This run uses the IHP SG13G2 PDK with a modified .lib file. The gates' delay, capacitance and power values were changed, so the results differ from those of the original IHP SG13G2. The other PDK files (.lef, .gds, wire RC) are unchanged.

`config.mk`:
```
export PLATFORM = ihp-sg13g2
export DESIGN_NAME = spi_adc_multi_flat
export DESIGN_NICKNAME = d
export VERILOG_FILES = /design/src/rtl/spi_adc_pkg.sv /design/src/rtl/spi_adc_multi_if.sv /design/src/rtl/spi_adc_shreg.sv /design/src/rtl/spi_adc_multi.sv /design/src/flat_wrapper.sv
export SDC_FILE = /design/constraint.sdc
export NUM_CORES = 1
export LEC_CHECK = 0
export BUFFER_PORTS_ARGS = -buffer_cell sg13g2_buf_2
export CAP_MARGIN = 20
export CELL_PAD_IN_SITES_DETAIL_PLACEMENT = 1
export CELL_PAD_IN_SITES_GLOBAL_PLACEMENT = 2
export CORE_UTILIZATION = 45
export DETAILED_ROUTE_END_ITERATION = 10
export LIB_FILES = /design/modified/sg13g2_stdcell_typ_1p20V_25C.lib
export PLACE_DENSITY = 0.89
export SLEW_MARGIN = 30
export SYNTH_ARGS = -nofsm -noshare
export SYNTH_HDL_FRONTEND = slang
export SYNTH_HIERARCHICAL = 1
export SYNTH_SLANG_ARGS = --single-unit
```
`constraint.sdc`:
```
create_clock -name clk -period 2.8 [get_ports clk]
set_input_delay 0.14 -clock clk [delete_from_list [all_inputs] [get_ports clk]]
set_output_delay 0.14 -clock clk [all_outputs]
set_load 0.01 [all_outputs]
```
`src/rtl/spi_adc_pkg.sv`:
```
// Shared types and default constants for the multi-channel SPI ADC reader.
// FSM state encoding lives here so the top and any future blocks agree.
package spi_adc_pkg;

  typedef enum logic [2:0] {
    IDLE,
    CONV,
    WAIT_BUSY,
    SHIFT,
    DONE
  } state_t;

  localparam int DEF_N_CH       = 2;
  localparam int DEF_DATA_W     = 12;
  localparam int DEF_FRAME_BITS = 16;
  localparam int DEF_CLK_DIV    = 4;
  localparam int DEF_TMO_CYC    = 1024;

endpackage

```
`src/rtl/spi_adc_multi_if.sv`:
```
// ADC-side bus: shared SCLK/CONVST, shared BUSY, one SDAT line per channel.
// master = reader (this design), slave = the ADC bank.
interface spi_adc_multi_if
  import spi_adc_pkg::*;
#(
  parameter int N_CH = DEF_N_CH
);

  logic            SCLK;
  logic            CONVST;
  logic            BUSY;
  logic [N_CH-1:0] SDAT;

  modport master (
    output SCLK,
    output CONVST,
    input  BUSY,
    input  SDAT
  );

  modport slave (
    input  SCLK,
    input  CONVST,
    output BUSY,
    output SDAT
  );

endinterface

```
`src/rtl/spi_adc_shreg.sv`:
```
// Per-channel MSB-first frame shift register.
// Only the last DATA_W bits shifted in are presented as the result.
module spi_adc_shreg
  import spi_adc_pkg::*;
#(
  parameter int FRAME_BITS = DEF_FRAME_BITS,
  parameter int DATA_W     = DEF_DATA_W
) (
  input  logic              clk,
  input  logic              rst_n,
  input  logic              en,
  input  logic              din,
  output logic [DATA_W-1:0] dat
);

  logic [FRAME_BITS-1:0] sr;
  logic                  unused_msb;

  always_ff @(posedge clk or negedge rst_n) begin
    if (!rst_n) begin
      sr <= '0;
    end else if (en) begin
      sr <= {sr[FRAME_BITS-2:0], din};
    end
  end

  assign dat        = sr[DATA_W-1:0];
  assign unused_msb = sr[FRAME_BITS-1];

endmodule

```
`src/rtl/spi_adc_multi.sv`:
```
// Multi-channel SPI ADC reader: CONVST pulse, wait BUSY, shared-SCLK frame.
// Define SPI_ADC_TMO_EN to enable the BUSY timeout and sticky err_tmo.
module spi_adc_multi
  import spi_adc_pkg::*;
#(
  parameter int N_CH       = DEF_N_CH,
  parameter int DATA_W     = DEF_DATA_W,
  parameter int FRAME_BITS = DEF_FRAME_BITS,
  parameter int CLK_DIV    = DEF_CLK_DIV,
  parameter int TMO_CYC    = DEF_TMO_CYC
) (
  input  logic                   clk,
  input  logic                   rst_n,
  input  logic                   st,
  input  logic                   cont,
  input  logic [15:0]            period,
  spi_adc_multi_if.master        bus,
  output logic [N_CH*DATA_W-1:0] adc_dat,
  output logic                   ok_adc,
  output logic                   active,
  output logic                   err_tmo
);

  localparam int CW = $clog2(TMO_CYC + 2*CLK_DIV + 1);
  localparam int BW = $clog2(FRAME_BITS + 1);

  state_t                 state;
  state_t                 nxt;
  logic [CW-1:0]          cnt;
  logic [BW-1:0]          bcnt;
  logic [15:0]            pcnt;
  logic                   sclk;
  logic                   b1;
  logic                   b2;
  logic                   b3;
  logic                   busy_fall;
  logic                   half_end;
  logic                   shift_en;
  logic [N_CH*DATA_W-1:0] res;
`ifdef SPI_ADC_TMO_EN
  logic                   tmo_hit;
`endif

  assign busy_fall = b3 & ~b2;
  assign half_end  = (cnt == CW'(CLK_DIV - 1));

  always_comb begin
    nxt      = state;
    shift_en = 1'b0;
`ifdef SPI_ADC_TMO_EN
    tmo_hit  = 1'b0;
`endif
    unique case (state)
      IDLE: begin
        // pcnt<=1 here makes CONV entries land exactly period apart
        if (st || (cont && pcnt <= 16'd1)) nxt = CONV;
      end
      CONV: begin
        if (cnt == CW'(2*CLK_DIV - 1)) nxt = WAIT_BUSY;
      end
      WAIT_BUSY: begin
        if (busy_fall) nxt = SHIFT;
`ifdef SPI_ADC_TMO_EN
        else if (cnt == CW'(TMO_CYC - 1)) begin
          nxt     = IDLE;
          tmo_hit = 1'b1;
        end
`endif
      end
      SHIFT: begin
        if (half_end) begin
          if (!sclk) shift_en = 1'b1;
          else if (bcnt == BW'(FRAME_BITS - 1)) nxt = DONE;
        end
      end
      DONE: nxt = IDLE;
      default: nxt = IDLE;
    endcase
  end

  always_ff @(posedge clk or negedge rst_n) begin
    if (!rst_n) begin
      state <= IDLE;
      cnt   <= '0;
      bcnt  <= '0;
      pcnt  <= '0;
      sclk  <= 1'b0;
      b1    <= 1'b0;
      b2    <= 1'b0;
      b3    <= 1'b0;
    end else begin
      state <= nxt;
      b1    <= bus.BUSY;
      b2    <= b1;
      b3    <= b2;
      if (nxt != state || (state == SHIFT && half_end)) cnt <= '0;
      else if (state != IDLE) cnt <= cnt + CW'(1);
      sclk <= (state == SHIFT && nxt == SHIFT) ? (sclk ^ half_end) : 1'b0;
      if (state != SHIFT) bcnt <= '0;
      else if (half_end && sclk) bcnt <= bcnt + BW'(1);
      if (state == IDLE && nxt == CONV) pcnt <= period;
      else if (pcnt != 16'd0) pcnt <= pcnt - 16'd1;
    end
  end

  always_ff @(posedge clk or negedge rst_n) begin
    if (!rst_n) begin
      adc_dat <= '0;
      ok_adc  <= 1'b0;
    end else begin
      ok_adc <= (state == DONE);
      if (state == DONE) adc_dat <= res;
    end
  end

`ifdef SPI_ADC_TMO_EN
  always_ff @(posedge clk or negedge rst_n) begin
    if (!rst_n) err_tmo <= 1'b0;
    else if (tmo_hit) err_tmo <= 1'b1;
    else if (st) err_tmo <= 1'b0;
  end
`else
  assign err_tmo = 1'b0;
`endif

  for (genvar c = 0; c < N_CH; c++) begin : g_ch
    spi_adc_shreg #(
      .FRAME_BITS(FRAME_BITS),
      .DATA_W    (DATA_W)
    ) u_sr (
      .clk  (clk),
      .rst_n(rst_n),
      .en   (shift_en),
      .din  (bus.SDAT[c]),
      .dat  (res[c*DATA_W +: DATA_W])
    );
  end

  assign bus.SCLK   = sclk;
  assign bus.CONVST = (state != CONV);
  assign active     = (state != IDLE);

endmodule

```
`src/flat_wrapper.sv`:
```
// flat-port wrapper written by rule: the top's interface ports become plain ports
module spi_adc_multi_flat import spi_adc_pkg::*;
#(
  parameter int N_CH       = DEF_N_CH,
  parameter int DATA_W     = DEF_DATA_W,
  parameter int FRAME_BITS = DEF_FRAME_BITS,
  parameter int CLK_DIV    = DEF_CLK_DIV,
  parameter int TMO_CYC    = DEF_TMO_CYC
)
  (clk, rst_n, st, cont, period, adc_dat, ok_adc, active, err_tmo, bus_SCLK, bus_CONVST, bus_BUSY, bus_SDAT);
  spi_adc_multi_if #(.N_CH(N_CH)) bus_i ();
  input  logic clk;
  input  logic rst_n;
  input  logic st;
  input  logic cont;
  input  logic [15:0] period;
  output logic [N_CH*DATA_W-1:0] adc_dat;
  output logic ok_adc;
  output logic active;
  output logic err_tmo;
  output wire logic [$bits(bus_i.SCLK)-1:0] bus_SCLK;
  output wire logic [$bits(bus_i.CONVST)-1:0] bus_CONVST;
  input wire logic [$bits(bus_i.BUSY)-1:0] bus_BUSY;
  input wire logic [$bits(bus_i.SDAT)-1:0] bus_SDAT;
  assign bus_SCLK = bus_i.SCLK;
  assign bus_CONVST = bus_i.CONVST;
  assign bus_i.BUSY = bus_BUSY;
  assign bus_i.SDAT = bus_SDAT;
  spi_adc_multi #(.N_CH(N_CH), .DATA_W(DATA_W), .FRAME_BITS(FRAME_BITS), .CLK_DIV(CLK_DIV), .TMO_CYC(TMO_CYC)) u_core (.clk(clk), .rst_n(rst_n), .st(st), .cont(cont), .period(period), .bus(bus_i), .adc_dat(adc_dat), .ok_adc(ok_adc), .active(active), .err_tmo(err_tmo));
endmodule
```
`ihp-sg13g2_excerpts/config.mk`:
```
# Some lines of ihp-sg13g2/config.mk
# The design's config.mk overrides what is set with ?=.
export DONT_USE_CELLS += \
sg13g2_lgcp_1 \
sg13g2_sighold \
sg13g2_slgcp_1 \
sg13g2_dfrbp_2
export IO_PLACER_V ?= Metal2
export IO_PLACER_H ?= Metal3
export MIN_ROUTING_LAYER    ?= Metal2
export MAX_ROUTING_LAYER    ?= Metal5
```
`ihp-sg13g2_excerpts/tech.lef`:
```
# Some lines of ihp-sg13g2/lef/sg13g2_tech.lef
LAYER Metal1
  TYPE ROUTING ;
  DIRECTION HORIZONTAL ;
  PITCH 0.42 ;
  WIDTH 0.16 ;
END Metal1
LAYER Metal2
  TYPE ROUTING ;
  DIRECTION VERTICAL ;
  PITCH 0.48 ;
  WIDTH 0.20 ;
END Metal2
LAYER Metal3
  TYPE ROUTING ;
  DIRECTION HORIZONTAL ;
  PITCH 0.42 ;
  WIDTH 0.20 ;
END Metal3
LAYER Metal4
  TYPE ROUTING ;
  DIRECTION VERTICAL ;
  PITCH 0.48 ;
  WIDTH 0.20 ;
END Metal4
LAYER Metal5
  TYPE ROUTING ;
  DIRECTION HORIZONTAL ;
  PITCH 0.42 ;
  WIDTH 0.20 ;
END Metal5
# Some lines of ihp-sg13g2/lef/sg13g2_stdcell.lef
SITE CoreSite
  CLASS CORE ;
  SIZE 0.48 BY 3.78 ;
END CoreSite
```
`ihp-sg13g2_excerpts/setRC.tcl`:
```
# Some lines of ihp-sg13g2/setRC.tcl
# Resistance in kohm and capacitance in pF, per um of wire. Final timing uses extracted values instead.
set_layer_rc -layer Metal2 -resistance 2.53519E-03 -capacitance 1.69121E-04
set_layer_rc -layer Metal3 -resistance 1.54329E-03 -capacitance 1.82832E-04
set_layer_rc -layer Metal4 -resistance 6.31424E-04 -capacitance 1.66454E-04
set_layer_rc -layer Metal5 -resistance 6.84051E-04 -capacitance 8.57431E-05
set_wire_rc -signal -resistance 2.07259E-03 -capacitance 1.73072E-04
set_wire_rc -clock -resistance 2.48603E-03 -capacitance 1.44812E-04
```
`ihp-sg13g2_excerpts/modified/cells.lib`:
```
/* modified .lib (not the original values) */
/* An excerpt, not the whole library; the values are the modified ones that the flow read. Cells:
   for some kinds of gate, the type with the most instances after synthesis (run 1). Some cells of
   the worst setup path after layout (run 1) are included. Delay tables are given for some arcs of
   that path, cut to the rows and columns near its slews and loads. Of an arc's conditions, only
   those that set its delay on the path are kept. The other tables are samples, cut to their first
   index points. Other cells, attributes and tables are omitted. */
/* /design/modified/sg13g2_stdcell_typ_1p20V_25C.lib (modified) */
library (sg13g2_stdcell_typ_1p20V_25C) {
  delay_model : table_lookup;
  capacitive_load_unit (1,pf);
  leakage_power_unit : "1pW";
  time_unit : "1ns";
  voltage_unit : "1V";
  nom_voltage : 1.2;
  power_lut_template (POWER_7x7ds1) {
    variable_1 : input_transition_time;
    variable_2 : total_output_net_capacitance;
  }
  lu_table_template (TIMING_DELAY_7x7ds1) {
    variable_1 : input_net_transition;
    variable_2 : total_output_net_capacitance;
  }
  power_lut_template (passive_POWER_7x1ds1) {
    variable_1 : input_transition_time;
  }
  cell (sg13g2_a21oi_1) {
    area : 9.072;
    cell_leakage_power : 69.831;
    pin (Y) {
      direction : "output";
      function : "!((A1*A2)+B1)";
      timing () {
        related_pin : "A1";
        timing_sense : negative_unate;
        timing_type : combinational;
        cell_rise (TIMING_DELAY_7x7ds1) {
          index_1 ("0.0186, 0.0966, 0.174");
          index_2 ("0.001, 0.0234");
          values ( \
            "0.0258006, 0.0982867", \
            "0.0399563, 0.116139", \
            "0.0477051, 0.131149" \
          );
        }
      }
    }
    pin (A1) {
      direction : "input";
      capacitance : 0.00313448;
      rise_capacitance : 0.00310536;
      fall_capacitance : 0.0031636;
    }
    pin (A2) {
      direction : "input";
      capacitance : 0.00317147;
      rise_capacitance : 0.00321965;
      fall_capacitance : 0.00312329;
    }
    pin (B1) {
      direction : "input";
      capacitance : 0.00299342;
      rise_capacitance : 0.00306675;
      fall_capacitance : 0.0029201;
    }
  }
  cell (sg13g2_and4_1) {
    area : 14.5152;
    cell_leakage_power : 129.123;
    pin (X) {
      direction : "output";
      function : "(A*B*C*D)";
      timing () {
        related_pin : "A";
        timing_sense : positive_unate;
        timing_type : combinational;
        cell_rise (TIMING_DELAY_7x7ds1) {
          index_1 ("0.0186, 0.0966");
          index_2 ("0.001, 0.0234");
          values ( \
            "0.112645, 0.194683", \
            "0.142421, 0.225139" \
          );
        }
      }
    }
    pin (A) {
      direction : "input";
      capacitance : 0.00265414;
      rise_capacitance : 0.00263917;
      fall_capacitance : 0.00266912;
    }
    pin (B) {
      direction : "input";
      capacitance : 0.00279528;
      rise_capacitance : 0.00283389;
      fall_capacitance : 0.00275667;
    }
    pin (C) {
      direction : "input";
      capacitance : 0.00279013;
      rise_capacitance : 0.00283917;
      fall_capacitance : 0.0027411;
    }
    pin (D) {
      direction : "input";
      capacitance : 0.00279905;
      rise_capacitance : 0.00285865;
      fall_capacitance : 0.00273943;
    }
  }
  cell (sg13g2_buf_1) {
    area : 7.2576;
    pin (X) {
      direction : "output";
      function : "A";
      timing () {
        related_pin : "A";
        timing_sense : positive_unate;
        timing_type : combinational;
        cell_rise (TIMING_DELAY_7x7ds1) {
          index_1 ("0.0186, 0.0966, 0.174, 0.3294");
          index_2 ("0.039, 0.0648, 0.108, 0.18");
          values ( \
            "0.122346, 0.177731, 0.270246, 0.424438", \
            "0.148514, 0.203811, 0.296468, 0.450586", \
            "0.165044, 0.220435, 0.312968, 0.467318", \
            "0.189563, 0.244704, 0.337128, 0.491329" \
          );
        }
      }
    }
    pin (A) {
      direction : "input";
      capacitance : 0.00255763;
      rise_capacitance : 0.00259078;
      fall_capacitance : 0.00252448;
    }
  }
  cell (sg13g2_buf_16) {
    area : 45.36;
    cell_leakage_power : 1094.46;
    pin (X) {
      direction : "output";
      function : "A";
    }
    pin (A) {
      direction : "input";
      capacitance : 0.0192664;
      rise_capacitance : 0.0195895;
      fall_capacitance : 0.0189433;
    }
  }
  cell (sg13g2_dfrbpq_1) {
    area : 48.9888;
    cell_leakage_power : 250.153;
    pin (Q) {
      direction : "output";
      function : "IQ";
      timing () {
        related_pin : "CLK";
        timing_sense : non_unate;
        timing_type : rising_edge;
        cell_fall (TIMING_DELAY_7x7ds1) {
          index_1 ("0.0186, 0.0966");
          index_2 ("0.001, 0.0234, 0.039, 0.0648");
          values ( \
            "0.141942, 0.192389, 0.224233, 0.27679", \
            "0.176542, 0.227105, 0.259075, 0.311605" \
          );
        }
      }
    }
    pin (CLK) {
      direction : "input";
      capacitance : 0.00274198;
      rise_capacitance : 0.00293966;
      fall_capacitance : 0.00251136;
      internal_power () {
        rise_power (passive_POWER_7x1ds1) {
          index_1 ("0.0186, 0.0966, 0.174");
          values ( \
            "0.00596527, 0.00575667, 0.00577093" \
          );
        }
      }
    }
    pin (D) {
      direction : "input";
      capacitance : 0.00140542;
      rise_capacitance : 0.00139543;
      fall_capacitance : 0.00141542;
    }
    pin (RESET_B) {
      direction : "input";
      capacitance : 0.00503579;
      rise_capacitance : 0.00504562;
      fall_capacitance : 0.0050276;
    }
    ff (IQ,IQN) {
      clear : "RESET_B'";
      clocked_on : "CLK";
      next_state : "D";
    }
  }
  cell (sg13g2_inv_1) {
    area : 5.4432;
    cell_leakage_power : 54.1828;
    pin (Y) {
      direction : "output";
      function : "!(A)";
      timing () {
        related_pin : "A";
        timing_sense : negative_unate;
        timing_type : combinational;
        cell_rise (TIMING_DELAY_7x7ds1) {
          index_1 ("0.0186, 0.0966, 0.174");
          index_2 ("0.001, 0.0234");
          values ( \
            "0.0143953, 0.0594278", \
            "0.0278834, 0.0891653", \
            "0.0346215, 0.112721" \
          );
        }
      }
    }
    pin (A) {
      direction : "input";
      capacitance : 0.00395708;
      rise_capacitance : 0.0040285;
      fall_capacitance : 0.00388568;
    }
  }
  cell (sg13g2_mux2_1) {
    area : 18.144;
    cell_leakage_power : 137.95;
    pin (X) {
      direction : "output";
      function : "(!S*A0)+(S*A1)";
      timing () {
        related_pin : "S";
        timing_sense : negative_unate;
        timing_type : combinational;
        when : "(A0 * !A1)";
        cell_fall (TIMING_DELAY_7x7ds1) {
          index_1 ("0.0966, 0.174, 0.3294");
          index_2 ("0.001, 0.0234, 0.039");
          values ( \
            "0.144473, 0.199917, 0.230367", \
            "0.162343, 0.217689, 0.248263", \
            "0.187977, 0.243401, 0.273891" \
          );
        }
      }
      internal_power () {
        related_pin : "S";
        rise_power (POWER_7x7ds1) {
          index_1 ("0.0186, 0.0966, 0.174");
          index_2 ("0.001, 0.0234");
          values ( \
            "0.00689835, 0.0071876", \
            "0.00682893, 0.00710351", \
            "0.00680521, 0.00702599" \
          );
        }
      }
    }
    pin (A0) {
      direction : "input";
      capacitance : 0.00375374;
      rise_capacitance : 0.00381106;
      fall_capacitance : 0.00369641;
    }
    pin (A1) {
      direction : "input";
      capacitance : 0.00389422;
      rise_capacitance : 0.00395132;
      fall_capacitance : 0.00383713;
    }
    pin (S) {
      direction : "input";
      capacitance : 0.00681792;
      rise_capacitance : 0.0068804;
      fall_capacitance : 0.00675544;
    }
  }
  cell (sg13g2_nand2_1) {
    area : 7.2576;
    cell_leakage_power : 42.2477;
    pin (Y) {
      direction : "output";
      function : "!(A*B)";
    }
    pin (A) {
      direction : "input";
      capacitance : 0.00424232;
      rise_capacitance : 0.00430363;
      fall_capacitance : 0.004181;
    }
    pin (B) {
      direction : "input";
      capacitance : 0.00437784;
      rise_capacitance : 0.00455116;
      fall_capacitance : 0.00420449;
    }
  }
  cell (sg13g2_nand4_1) {
    area : 10.8864;
    pin (Y) {
      direction : "output";
      function : "!(A*B*C*D)";
      timing () {
        related_pin : "C";
        timing_sense : negative_unate;
        timing_type : combinational;
        cell_fall (TIMING_DELAY_7x7ds1) {
          index_1 ("0.0966, 0.174");
          index_2 ("0.001, 0.0234");
          values ( \
            "0.0901624, 0.246908", \
            "0.105576, 0.269326" \
          );
        }
      }
    }
    pin (A) {
      direction : "input";
      capacitance : 0.00422041;
      rise_capacitance : 0.00426663;
      fall_capacitance : 0.00417418;
    }
    pin (B) {
      direction : "input";
      capacitance : 0.0044252;
      rise_capacitance : 0.00456726;
      fall_capacitance : 0.00428312;
    }
    pin (C) {
      direction : "input";
      capacitance : 0.00445273;
      rise_capacitance : 0.00461348;
      fall_capacitance : 0.00429199;
    }
    pin (D) {
      direction : "input";
      capacitance : 0.00440903;
      rise_capacitance : 0.00458827;
      fall_capacitance : 0.00422981;
    }
  }
  cell (sg13g2_nor2_1) {
    area : 7.2576;
    cell_leakage_power : 45.6079;
    pin (Y) {
      direction : "output";
      function : "!(A+B)";
      internal_power () {
        related_pin : "B";
        rise_power (POWER_7x7ds1) {
          index_1 ("0.0186, 0.0966, 0.174");
          index_2 ("0.001, 0.0234");
          values ( \
            "0.00150292, 0.00178403", \
            "0.00144679, 0.0016136", \
            "0.00155047, 0.00159872" \
          );
        }
      }
    }
    pin (A) {
      direction : "input";
      capacitance : 0.00337515;
      rise_capacitance : 0.00334352;
      fall_capacitance : 0.00340679;
    }
    pin (B) {
      direction : "input";
      capacitance : 0.00324016;
      rise_capacitance : 0.00332197;
      fall_capacitance : 0.00315833;
    }
  }
  cell (sg13g2_nor4_1) {
    area : 10.8864;
    pin (Y) {
      direction : "output";
      function : "!(A+B+C+D)";
      timing () {
        related_pin : "D";
        timing_sense : negative_unate;
        timing_type : combinational;
        cell_rise (TIMING_DELAY_7x7ds1) {
          index_1 ("0.0186, 0.0966");
          index_2 ("0.0234, 0.039");
          values ( \
            "0.177156, 0.272528", \
            "0.190403, 0.286221" \
          );
        }
      }
    }
    pin (A) {
      direction : "input";
      capacitance : 0.00331529;
      rise_capacitance : 0.00327716;
      fall_capacitance : 0.00335341;
    }
    pin (B) {
      direction : "input";
      capacitance : 0.00333333;
      rise_capacitance : 0.0033232;
      fall_capacitance : 0.00334345;
    }
    pin (C) {
      direction : "input";
      capacitance : 0.00329929;
      rise_capacitance : 0.00331465;
      fall_capacitance : 0.00328391;
    }
    pin (D) {
      direction : "input";
      capacitance : 0.00314417;
      rise_capacitance : 0.00324615;
      fall_capacitance : 0.00304221;
    }
  }
  cell (sg13g2_o21ai_1) {
    area : 9.072;
    cell_leakage_power : 56.988;
    pin (Y) {
      direction : "output";
      function : "!((A1+A2)*B1)";
      timing () {
        related_pin : "A1";
        timing_sense : negative_unate;
        timing_type : combinational;
        cell_rise (TIMING_DELAY_7x7ds1) {
          index_1 ("0.0186, 0.0966");
          index_2 ("0.001, 0.0234, 0.039");
          values ( \
            "0.062831, 0.210209, 0.311125", \
            "0.0896274, 0.24067, 0.341852" \
          );
        }
      }
    }
    pin (A1) {
      direction : "input";
      capacitance : 0.00370871;
      rise_capacitance : 0.0038106;
      fall_capacitance : 0.00360681;
    }
    pin (A2) {
      direction : "input";
      capacitance : 0.00367466;
      rise_capacitance : 0.00388029;
      fall_capacitance : 0.00346903;
    }
    pin (B1) {
      direction : "input";
      capacitance : 0.00353059;
      rise_capacitance : 0.00362958;
      fall_capacitance : 0.0034316;
    }
  }
  cell (sg13g2_or4_1) {
    area : 14.5152;
    cell_leakage_power : 88.1174;
    pin (X) {
      direction : "output";
      function : "(A+B+C+D)";
      timing () {
        related_pin : "A";
        timing_sense : positive_unate;
        timing_type : combinational;
        cell_rise (TIMING_DELAY_7x7ds1) {
          index_1 ("0.0186, 0.0966");
          index_2 ("0.001, 0.0234");
          values ( \
            "0.05404, 0.109753", \
            "0.088504, 0.144094" \
          );
        }
      }
    }
    pin (A) {
      direction : "input";
      capacitance : 0.00284664;
      rise_capacitance : 0.00286112;
      fall_capacitance : 0.00283215;
    }
    pin (B) {
      direction : "input";
      capacitance : 0.00274687;
      rise_capacitance : 0.00278548;
      fall_capacitance : 0.00270827;
    }
    pin (C) {
      direction : "input";
      capacitance : 0.00271083;
      rise_capacitance : 0.00276691;
      fall_capacitance : 0.00265476;
    }
    pin (D) {
      direction : "input";
      capacitance : 0.00262052;
      rise_capacitance : 0.00273523;
      fall_capacitance : 0.00250581;
    }
  }
  cell (sg13g2_tielo) {
    area : 7.2576;
    cell_leakage_power : 35.2873;
    pin (L_LO) {
      direction : "output";
      function : "0";
    }
  }
  cell (sg13g2_xor2_1) {
    area : 14.5152;
    cell_leakage_power : 118.283;
    pin (X) {
      direction : "output";
      function : "(A^B)";
      timing () {
        related_pin : "A";
        timing_sense : non_unate;
        timing_type : combinational;
        cell_rise (TIMING_DELAY_7x7ds1) {
          index_1 ("0.0186, 0.0966, 0.174");
          index_2 ("0.001, 0.0234");
          values ( \
            "0.0575517, 0.186854", \
            "0.0855928, 0.219292", \
            "0.102753, 0.246597" \
          );
        }
      }
    }
    pin (A) {
      direction : "input";
      capacitance : 0.00660706;
      rise_capacitance : 0.0066857;
      fall_capacitance : 0.00652841;
    }
    pin (B) {
      direction : "input";
      capacitance : 0.00590595;
      rise_capacitance : 0.00599929;
      fall_capacitance : 0.00581262;
    }
  }
}
```
The following results are with the modified .lib, not the original.
Word-level counts from Yosys, hierarchy flattened
Cells that the tools add are included.
{ "op_classes": {"add_sub_neg": 3, "eq_ne": 12, "n_reduce_logical": 13, "muxes": 17, "bitwise": 3, "magnitude_cmp": 1} }
{ "ops": {"columns": ["operator", "count"], "rows": [
  ["$mux W16", 2],
  ["$mux W11", 2],
  ["$mux W3", 6],
  ["$le A16 B1 Y1 const B", 1],
  ["$reduce_bool A16 Y1", 1],
  ["$sub A16 B1 Y16 const B", 1],
  ["$pmux W3 S4", 1],
  ["$add A11 B1 Y11 const B", 1],
  ["$eq A11 B2 Y1 const B", 1],
  ["$eq A11 B3 Y1 const B", 1],
  ["$mux W5", 2],
  ["$eq A3 B2 Y1 const B", 3],
  ["$eq A3 B1 Y1 const B", 2],
  ["$reduce_bool A2 Y1", 3],
  ["$add A5 B1 Y5 const B", 1],
  ["$eq A5 B4 Y1 const B", 1],
  ["$logic_and A1 B1 Y1", 5],
  ["$mux W1", 4],
  ["$eq A3 B3 Y1 const B", 1],
  ["$logic_not A3 Y1", 1],
  ["$ne A3 B1 Y1 const B", 1],
  ["$ne A3 B2 Y1 const B", 1],
  ["$ne A3 B3 Y1", 1],
  ["$reduce_bool A3 Y1", 1],
  ["other kinds (4)", 5]
]} }
{ "totals": {"register_bits": 88, "in_bits": 23, "output_inout_bits": 29, "word_cells": 61} }

Logic depth before layout (Yosys ltp)
Gate-level depths: netlist (run 1).
{ "depth": {"word_depth": 8, "depth_mapped": 7, "mapped_depth_nobuf": 6} }

Cells and area by module
Netlist (run 1), hierarchy kept.
{ "modules_own_cells": {"columns": ["mod", "seq_area_each_um2", "cells_each", "n_inst", "area_per_inst_um2"], "rows": [
  ["spi_adc_multi", 3135.3, 268, 1, 5526.7],
  ["spi_adc_shreg", 587.9, 25, 2, 854.6]
]} }

Worst setup path before layout (run 1)
Ideal clock, no wire load.
{ "synth_path": {"path_type": "reg2reg", "from": "register u_core.state[0]", "to": "register u_core.g_ch[0].u_sr.sr[10]", "n_path_buf": 1, "required_time_ns": 2.690, "path_stages_with_launch": 6, "setup_ns": 0.110, "t_arrival_ns": 1.172, "period_less_slack_ns": 1.283, "setup_slack_ns": 1.517, "path_cell_list": "dfrbpq_1 > nor2b_1 > nand2_1 > nor4_1 > buf_16 > mux2_1"} }
{ "synth_via": {"elab_chain_cells": 2} }
{ "synth_lines": {"columns": ["element", "line", "text"], "rows": [
  ["start: declaration", "spi_adc_multi.sv:27", "state_t state;"],
  ["start signal: assignment", "spi_adc_multi.sv:92", "state <= nxt;"],
  ["$eq A3 B2 Y1", "spi_adc_multi.sv:53", "unique case (state)"],
  ["$mux W1", "spi_adc_multi.sv:53", null],
  ["net u_core.shift_en", "spi_adc_multi.sv:38", "logic shift_en;"],
  ["end signal: assignment", "spi_adc_shreg.sv:23", "sr <= {sr[FRAME_BITS-2:0], din};"],
  ["end: declaration", "spi_adc_shreg.sv:16", "logic [FRAME_BITS-1:0] sr;"]
]} }
The timed path passes the listed nets, and every way through them passes these cells.
A chain may end at the register's enable or synchronous reset.

Worst setup path in the final report (run 1)
{ "layout_path": {"from": "register u_core.cnt[7]", "to": "register u_core.g_ch[1].u_sr.sr[4]"} }
{ "layout_via": {"elab_chain_cells": 3} }
{ "layout_lines": {"columns": ["element", "line", "text"], "rows": [
  ["start: declaration", "spi_adc_multi.sv:29", "logic [CW-1:0] cnt;"],
  ["start signal: assignment", "spi_adc_multi.sv:97", "else if (state != IDLE) cnt <= cnt + CW'(1);"],
  ["$eq A11 B2 Y1", "spi_adc_multi.sv:45", "assign half_end = (cnt == CW'(CLK_DIV - 1));"],
  ["$mux W1", "spi_adc_multi.sv:71", "if (half_end) begin"],
  ["$mux W1", "spi_adc_multi.sv:53", null],
  ["net u_core.shift_en", "spi_adc_multi.sv:38", null],
  ["end signal: assignment", "spi_adc_shreg.sv:23", null],
  ["end: declaration", "spi_adc_shreg.sv:16", null]
]} }
The timed path passes the listed nets, and every way through them passes these cells.

The excerpt's cells in the synthesized netlist (run 1)
{ "synth_cell_usage": {"columns": ["cell", "count", "total_area_um2"], "rows": [
  ["dfrbpq_1", 88, 4311.0],
  ["mux2_1", 61, 1106.8],
  ["nor2_1", 30, 217.7],
  ["nand2_1", 21, 152.4],
  ["o21ai_1", 14, 127.0],
  ["xor2_1", 11, 159.7],
  ["inv_1", 9, 49.0],
  ["a21oi_1", 8, 72.6],
  ["nor4_1", 7, 76.2],
  ["nand4_1", 6, 65.3],
  ["buf_16", 3, 136.1],
  ["or4_1", 3, 43.5],
  ["buf_1", 3, 21.8],
  ["and4_1", 1, 14.5],
  ["tielo", 1, 7.3],
  ["other types (20)", 52, 675.0],
  ["all cells", 318, 7235.8]
]} }

Worst setup path after layout (run 1), arc by arc
Extracted parasitics: loads include the wires, and delays are computed at the effective capacitance, not at the whole load.
{ "layout_path_start": {"path_type": "reg2reg", "launch_clk_at_ns": 0.2606} }
{ "layout_arcs": {"columns": ["cell", "pins", "edge_in_out", "wire_delay_in_ns", "input_transition_ns", "fanout", "output_load_pF", "arc_delay_ns", "t_out_ns"], "rows": [
  ["dfrbpq_1", "CLK->Q", "rise->fall", 0.0000, 0.0250, 6, 0.0349, 0.2184, 0.4790],
  ["nor4_1", "C->Y", "fall->rise", 0.0003, 0.1032, 2, 0.0112, 0.1277, 0.6070],
  ["nand4_1", "C->Y", "rise->fall", 0.0001, 0.1252, 1, 0.0036, 0.1147, 0.7218],
  ["nor4_1", "D->Y", "fall->rise", 0.0000, 0.0802, 5, 0.0319, 0.2392, 0.9610],
  ["buf_1", "A->X", "rise->rise", 0.0003, 0.2955, 6, 0.0427, 0.1919, 1.1532],
  ["buf_1", "A->X", "rise->rise", 0.0005, 0.1385, 8, 0.0666, 0.2157, 1.3694],
  ["mux2_1", "S->X", "rise->fall", 0.0014, 0.2117, 1, 0.0032, 0.1739, 1.5448]
]} }
{ "layout_path_end": {"t_arrival_ns": 1.5448, "required_time_ns": 2.9556, "setup_slack_ns": 1.4108} }

The following results are with the modified .lib, not the original.
==> flow_metrics.tcl, run 1 <==
set metrics [dict create \
    status "complete, but fails checks" \
    violations "max-fanout violations" \
    drt_pass1_iterations 4 \
    crit_path_top_delay_cell "nor4_1" \
    route.detailed.drc 0 \
    yosys_warnings 6 \
    portBuffers 50 \
    skew_ns 0.00580 \
    seq_area_um2 4310 \
    fin_tns_setup_ns 0 \
    path_buf_inv 2 \
    row_count 33 \
    cts_tree "built" \
    drt-initial-drc-count 89 \
    drv_fanout 1 \
    cp-end-kind "flop" \
    boundaryPins 52 \
    diodes 0 \
    crit_fanout 8 \
    post_drt_via_cell_ratio 6.36 \
    worst_pin_slew_ns 0.296 \
    multi_input_area_um2 2660 \
    grt_max_degree 17 \
    gp_congestion 0.455 \
    dieWidth_um 162 \
    setup_viol 0 \
    p_per_area_nw_per_um2 294 \
    fin_ws_ns 1.41 \
    r2r-start "u_core/cnt[7]" \
    rsz0062_at_grt "false" \
    peakVddDrop_uv 4220 \
    area_delta_synth_final_pct 12.4 \
    grt_pass1_wl_mm 18.8 \
    cts_root_buffer "buf_4" \
    maxSlewViolCount 0 \
    crit_start "u_core/cnt[7]" \
    nWellTaps 0 \
    syn_inst 318 \
    die-area_um2 26200 \
    ys_ff_latch 88 \
    core-area_um2 15700 \
    nets 425 \
    relSlewSlack_pct 88.2 \
    fill_cells 985 \
    cts_max_level 4 \
    grt_overflow 0 \
    clock_sinks 88 \
    total_power_mw 2.39 \
    cts_buffers 17 \
    critPathMaxStageDelay_ns 0.24 \
    finalHoldViolations 0 \
    cts_buffer_depth 2 \
    clk_pin_slew_worst_paths_ns 0.03 \
    crit_family "simple AND/OR/NAND/NOR gates" \
    dp_slack_ns 1.38 \
    crit_chain "nor4_1 > nand4_1 > nor4_1 > buf_1 > buf_1 > mux2_1" \
    num_vias 2595 \
    dp_cells 382 \
    ant_nets 0 \
    final_layout_size_suffix_gt1_share_pct 21.8 \
    grt_pass1_vias 2874 \
    cts_resized 0 \
    finalCriticalPeriod_ns 1.39 \
    synth_area_um2 7240 \
    dp_hpwl_mm 8.70 \
    antenna_found_initial 0 \
    start_util_pct 45.9 \
    arrival_ns 1.54 \
    maxCapViolations 0 \
    grtUsageTotal_pct 6.28 \
    die_h_um 162 \
    wl_mm 11.5 \
    yosysSeqAreaShare_pct 59.6 \
    power_leakage_nw 295 \
    synth_fp_nets 341 \
    max_clock_freq_mhz 720 \
    worstSkewPairLatency_ns 0.26 \
    startpoint_type "flop" \
    critPathRequiredTime_ns 2.96 \
    crit_type "reg -> reg" \
    whs_ns 0.0371 \
    synth_cell_type_count 35 \
    avgSynthCellArea_um2 22.8 \
    wl_per_cell_um 28.3 \
    finalCritPeriodShare_pct 49.6 \
    hp-class "in -> async" \
    final_cells 408 \
]
worst paths after layout:
check | to | depth (start not counted) | slack (ns)
worst max-delay path | u_core/g_ch[1].u_sr/sr[4] | 6 | 1.41
worst min-delay path | u_core/adc_dat[10] | 1 | 0.04
worst max register to register | u_core/g_ch[1].u_sr/sr[4] | 6 | 1.41
worst min register to register | u_core/b2 | 0 | 0.18
max in group asynchronous | u_core/pcnt[2] | 4 | 2.21
min in group clk | u_core/pcnt[7] | 2 | 0.04
what timing repair did:
action	in CTS	in global routing
hold endpoints to repair	1	0
endpoints found under the setup margin	0	0
hold buffers	1	0
setup buffers	0	0
cell type report:
cell class / instances / area share [%]
clock buffer: 25 / 5.71
inverter: 9 / 0.602
multi-input combinational: 210 / 32.7
timing repair buffer: 75 / 7.92
sequential: 88 / 53.0
tie: 1 / 0.0892
synthesized netlist by cell type, drive strengths merged:
| cell type | instances | area share (%) |
|---|---|---|
| o21ai | 14 | 1.8 |
| nor2 | 30 | 3.0 |
| inv | 9 | 0.68 |
| nand2 | 21 | 2.1 |
| xnor2 | 6 | 1.2 |
| nor3 | 8 | 1.1 |
| mux2 | 65 | 16 |
| nand3 | 6 | 0.75 |
| buf | 10 | 2.9 |
| and4 | 1 | 0.20 |
| or2 | 3 | 0.38 |
| dfrbpq | 88 | 60 |
| a21oi | 9 | 1.2 |
| and3 | 1 | 0.18 |
| nand3b | 1 | 0.18 |
| and2 | 1 | 0.15 |
| nand4 | 6 | 0.90 |
| or4 | 3 | 0.60 |
| a21o | 2 | 0.35 |
| nand2b | 5 | 0.70 |
| nor4 | 12 | 2.6 |
| a221oi | 1 | 0.20 |
| or3 | 2 | 0.38 |
| xor2 | 11 | 2.2 |
| tielo | 1 | 0.10 |
| nor2b | 2 | 0.25 |
stage by stage:
step | cell area (µm²) | util, %
3_5_place_dp | 7650 | 48.6
3_3_place_gp | 7650 | 48.6
6_report | 8140 | 51.7
4_1_cts | 8140 | 51.7
5_1_grt | 8140 | 51.7
2_1_floorplan | 7240 | -
layer usage:
metal / routed length [µm] / share of wire, % / up-vias / track usage [%]
Metal5: 0 / 0 / - / 0
Metal1: - / - / 1364 / -
Metal4: 215 / 1.9 / 0 / 0.295
Metal2: 6520 / 56 / 1200 / 16.0
Metal3: 4820 / 42 / 31 / 9.61
registers in the layout, summed over array words and instances (netlist names):
| signal | cells |
|---|---|
| u_core/adc_dat | 24 |
| u_core/b2 | 1 |
| u_core/pcnt | 16 |
| u_core/b3 | 1 |
| u_core/cnt | 11 |
| u_core/b1 | 1 |
| u_core/state | 3 |
| u_core/ok_adc | 1 |
| u_core/bus.SCLK | 1 |
| u_core/g_ch.u_sr/sr | 24 |
| u_core/bcnt | 5 |
power breakdown:
group	switching [mW]	total (mW)	internal [mW]
clock	0.325	0.644	0.319
sequential	0.150	1.22	1.07
combinational	0.311	0.526	0.215
total	0.786	2.39	1.60
cell usage in the layout, fill, tap and decap left out, types with 5 or more instances in the layout:
cell      netlist  layout
buf_8           1      16
dfrbpq_1       88      88
nor3_1          7       7
mux2_1         61      61
nand2_1        21      21
buf_1           3      24
xor2_1         11      11
inv_1           9       9
nor2_1         30      30
a21oi_1         8       8
o21ai_1        14      14
nand3_1         6       6
buf_2           3      58
xnor2_1         6       6
nor4_2          5       5
nand4_1         6       6
nor4_1          7       7
cells by family (layout without fill, tap and decap cells):
logic type / count (synthesis) / count (layout) / synth area share [%]
other: 1 / 1 / 0.100
xor gates and xnor gates: 17 / 17 / 3.41
and+or+nand+nor: 102 / 102 / 13.4
muxes: 65 / 65 / 16.4
buffers and inverters: 19 / 109 / 3.56
DFF: 88 / 88 / 59.6
AOI/OAI and AO/OA: 26 / 26 / 3.51
Note: power is estimated with default switching activity, not from simulation.
==> inputs of run 2 (changes only) <==
- CORE_UTILIZATION: 45 -> 42
- PLACE_DENSITY: 0.89 -> 0.84
- clock period: 2.8 -> 1.4 ns (I/O delays scaled with it)
The following results are with the modified .lib, not the original.
==> run 2 against run 1 <==
  * The run still ends with max-fanout violations unresolved
  * Clock power increased by 100%
  * Sequential cell count unchanged
  * Fmax rose by 22%
  * Clock skew about the same
  * First-iteration DRC count up 15%
  * Sequential power grew 100%
  * Critical path type unchanged
==> flow_metrics.tcl, run 2 (synthesized netlist as in run 1, its figures left out) <==
set metrics [dict create \
    violations "max-fanout violations" \
    setup_viol 0 \
    clk_pin_slew_worst_paths_ns 0.03 \
    drt_pass1_iterations 4 \
    grt_pass1_wl_mm 17.9 \
    crit_type "reg -> reg" \
    fin_ws_ns 0.264 \
    power_leakage_nw 329 \
    die_h_um 166 \
    boundaryPins 52 \
    r2r-start "u_core/pcnt[4]" \
    start_util_pct 43.1 \
    cts_root_buffer "buf_4" \
    num_vias 2530 \
    drt-initial-drc-count 102 \
    cts_tree "built" \
    drv_fanout 1 \
    cts_resized 0 \
    finalHoldViolations 0 \
    clock_sinks 88 \
    antenna_found_initial 0 \
    peakVddDrop_uv 7560 \
    finalCriticalPeriod_ns 1.14 \
    diodes 0 \
    wl_per_cell_um 25.7 \
    holdCritStartpoint "st" \
    final_layout_size_suffix_gt1_share_pct 22.4 \
    largest_registers "u_core/adc_dat: 24 flops, u_core/g_ch.u_sr/sr: 24 flops, u_core/pcnt: 16 flops" \
    maxCapViolations 0 \
    cts_buffer_depth 2 \
    portBuffers 50 \
    arrival_ns 1.28 \
    fin_tns_setup_ns 0 \
    dp_hpwl_mm 8.38 \
    grt_max_degree 17 \
    row_count 34 \
    grt_overflow 0 \
    post_drt_via_cell_ratio 5.90 \
    maxSlewViolCount 0 \
    critPathRequiredTime_ns 1.55 \
    crit_start "u_core/pcnt[4]" \
    finalCritPeriodShare_pct 81.2 \
    status "complete, but fails checks" \
    fill_cells 1023 \
    final_cell_mix "88 x dfrbpq_1, 64 x buf_2, 61 x mux2_1, 30 x nor2_1, 21 x nand2_1" \
    cts_buffers 17 \
    dp_slack_ns 0.245 \
    worstSkewPairLatency_ns 0.26 \
    hp-class "in -> reg" \
    gp_congestion 0.483 \
    route.detailed.drc 0 \
    max_clock_freq_mhz 880 \
    cts_max_level 4 \
    worst_pin_slew_ns 0.247 \
    mostFrequentLayoutCell "dfrbpq_1" \
    core-area_um2 16800 \
    relSlewSlack_pct 90.2 \
    wl_mm 11.0 \
    die-area_um2 27600 \
    nets 446 \
    startpoint_type "flop" \
    final_util_pct 50.5 \
    nWellTaps 0 \
    p_per_area_nw_per_um2 565 \
    rsz0062_at_grt "false" \
    grt_pass1_vias 2754 \
    crit_fanout 8 \
    grtUsageTotal_pct 5.62 \
    area_delta_synth_final_pct 17.2 \
    dieWidth_um 166 \
    skew_ns 0.00595 \
    ant_nets 0 \
    cp-end-kind "flop" \
]
run 2: cell count changes in the layout (fill, tap and decap cells not counted), sizes merged:
cell	previous run	this run
buf	99	101
dlygate4sd3	1	20
run 2: cell type report:
class / instances / area [µm²] / area share [%]
clock buffers: 25 / 464 / 5.48
multi-input cells: 210 / 2660 / 31.4
repair buffers: 96 / 987 / 11.6
tie cells: 1 / 7.26 / 0.0856
flip-flops and latches: 88 / 4310 / 50.8
inverters: 9 / 49.0 / 0.578
run 2: what timing repair did:
item                      4_1_cts  5_1_grt
setup buffers                   0        0
hold endpoints to repair       19        4
hold buffers                   19        1
run 2: layer usage:
metal | vias to the layer above | wire [µm] | GRT usage [%]
Metal4 | 0 | 22 | 0
Metal2 | 1121 | 5930 | 13.9
Metal3 | 8 | 5060 | 9.14
Metal5 | - | 0 | 0
Metal1 | 1401 | - | -
run 2: power breakdown:
part | switching [mW] | total [mW] | internal [mW]
registers | 0.299 | 2.44 | 2.14
clock network | 0.651 | 1.29 | 0.637
logic | 0.613 | 1.07 | 0.452
run 2: worst paths after layout:
kind                       cells past startpoint  slack, ns                         to
setup / recovery                               6       0.26            u_core/pcnt[10]
hold / removal                                 6       0.07              u_core/cnt[1]
setup reg to reg                               6       0.26            u_core/pcnt[10]
hold reg to reg                                0       0.18                  u_core/b2
max in group asynchronous                      5       0.66  u_core/g_ch[0].u_sr/sr[0]
min in group asynchronous                      2       0.28             u_core/bcnt[2]
run 2: critical path, stage by stage (launching register included):
cell and delay [ns]:
dfrbpq_1 0.19, nor4_2 0.14, and4_1 0.22, a21oi_2 0.04, nand2b_2 0.10, buf_1 0.18
mux2_1 0.15
run 2: through the flow:
step	instance area, µm²	hold slack [ns]	total power, mW	instances
finish	8480	0.0712	4.79	429
global route	8480	0.0747	5.12	429
detailed placement	7690	0.147	3.52	384
global placement	7690	0.145	3.47	384
CTS	8460	0.00448	4.86	428
floorplan	7240	0.0997	3.27	318
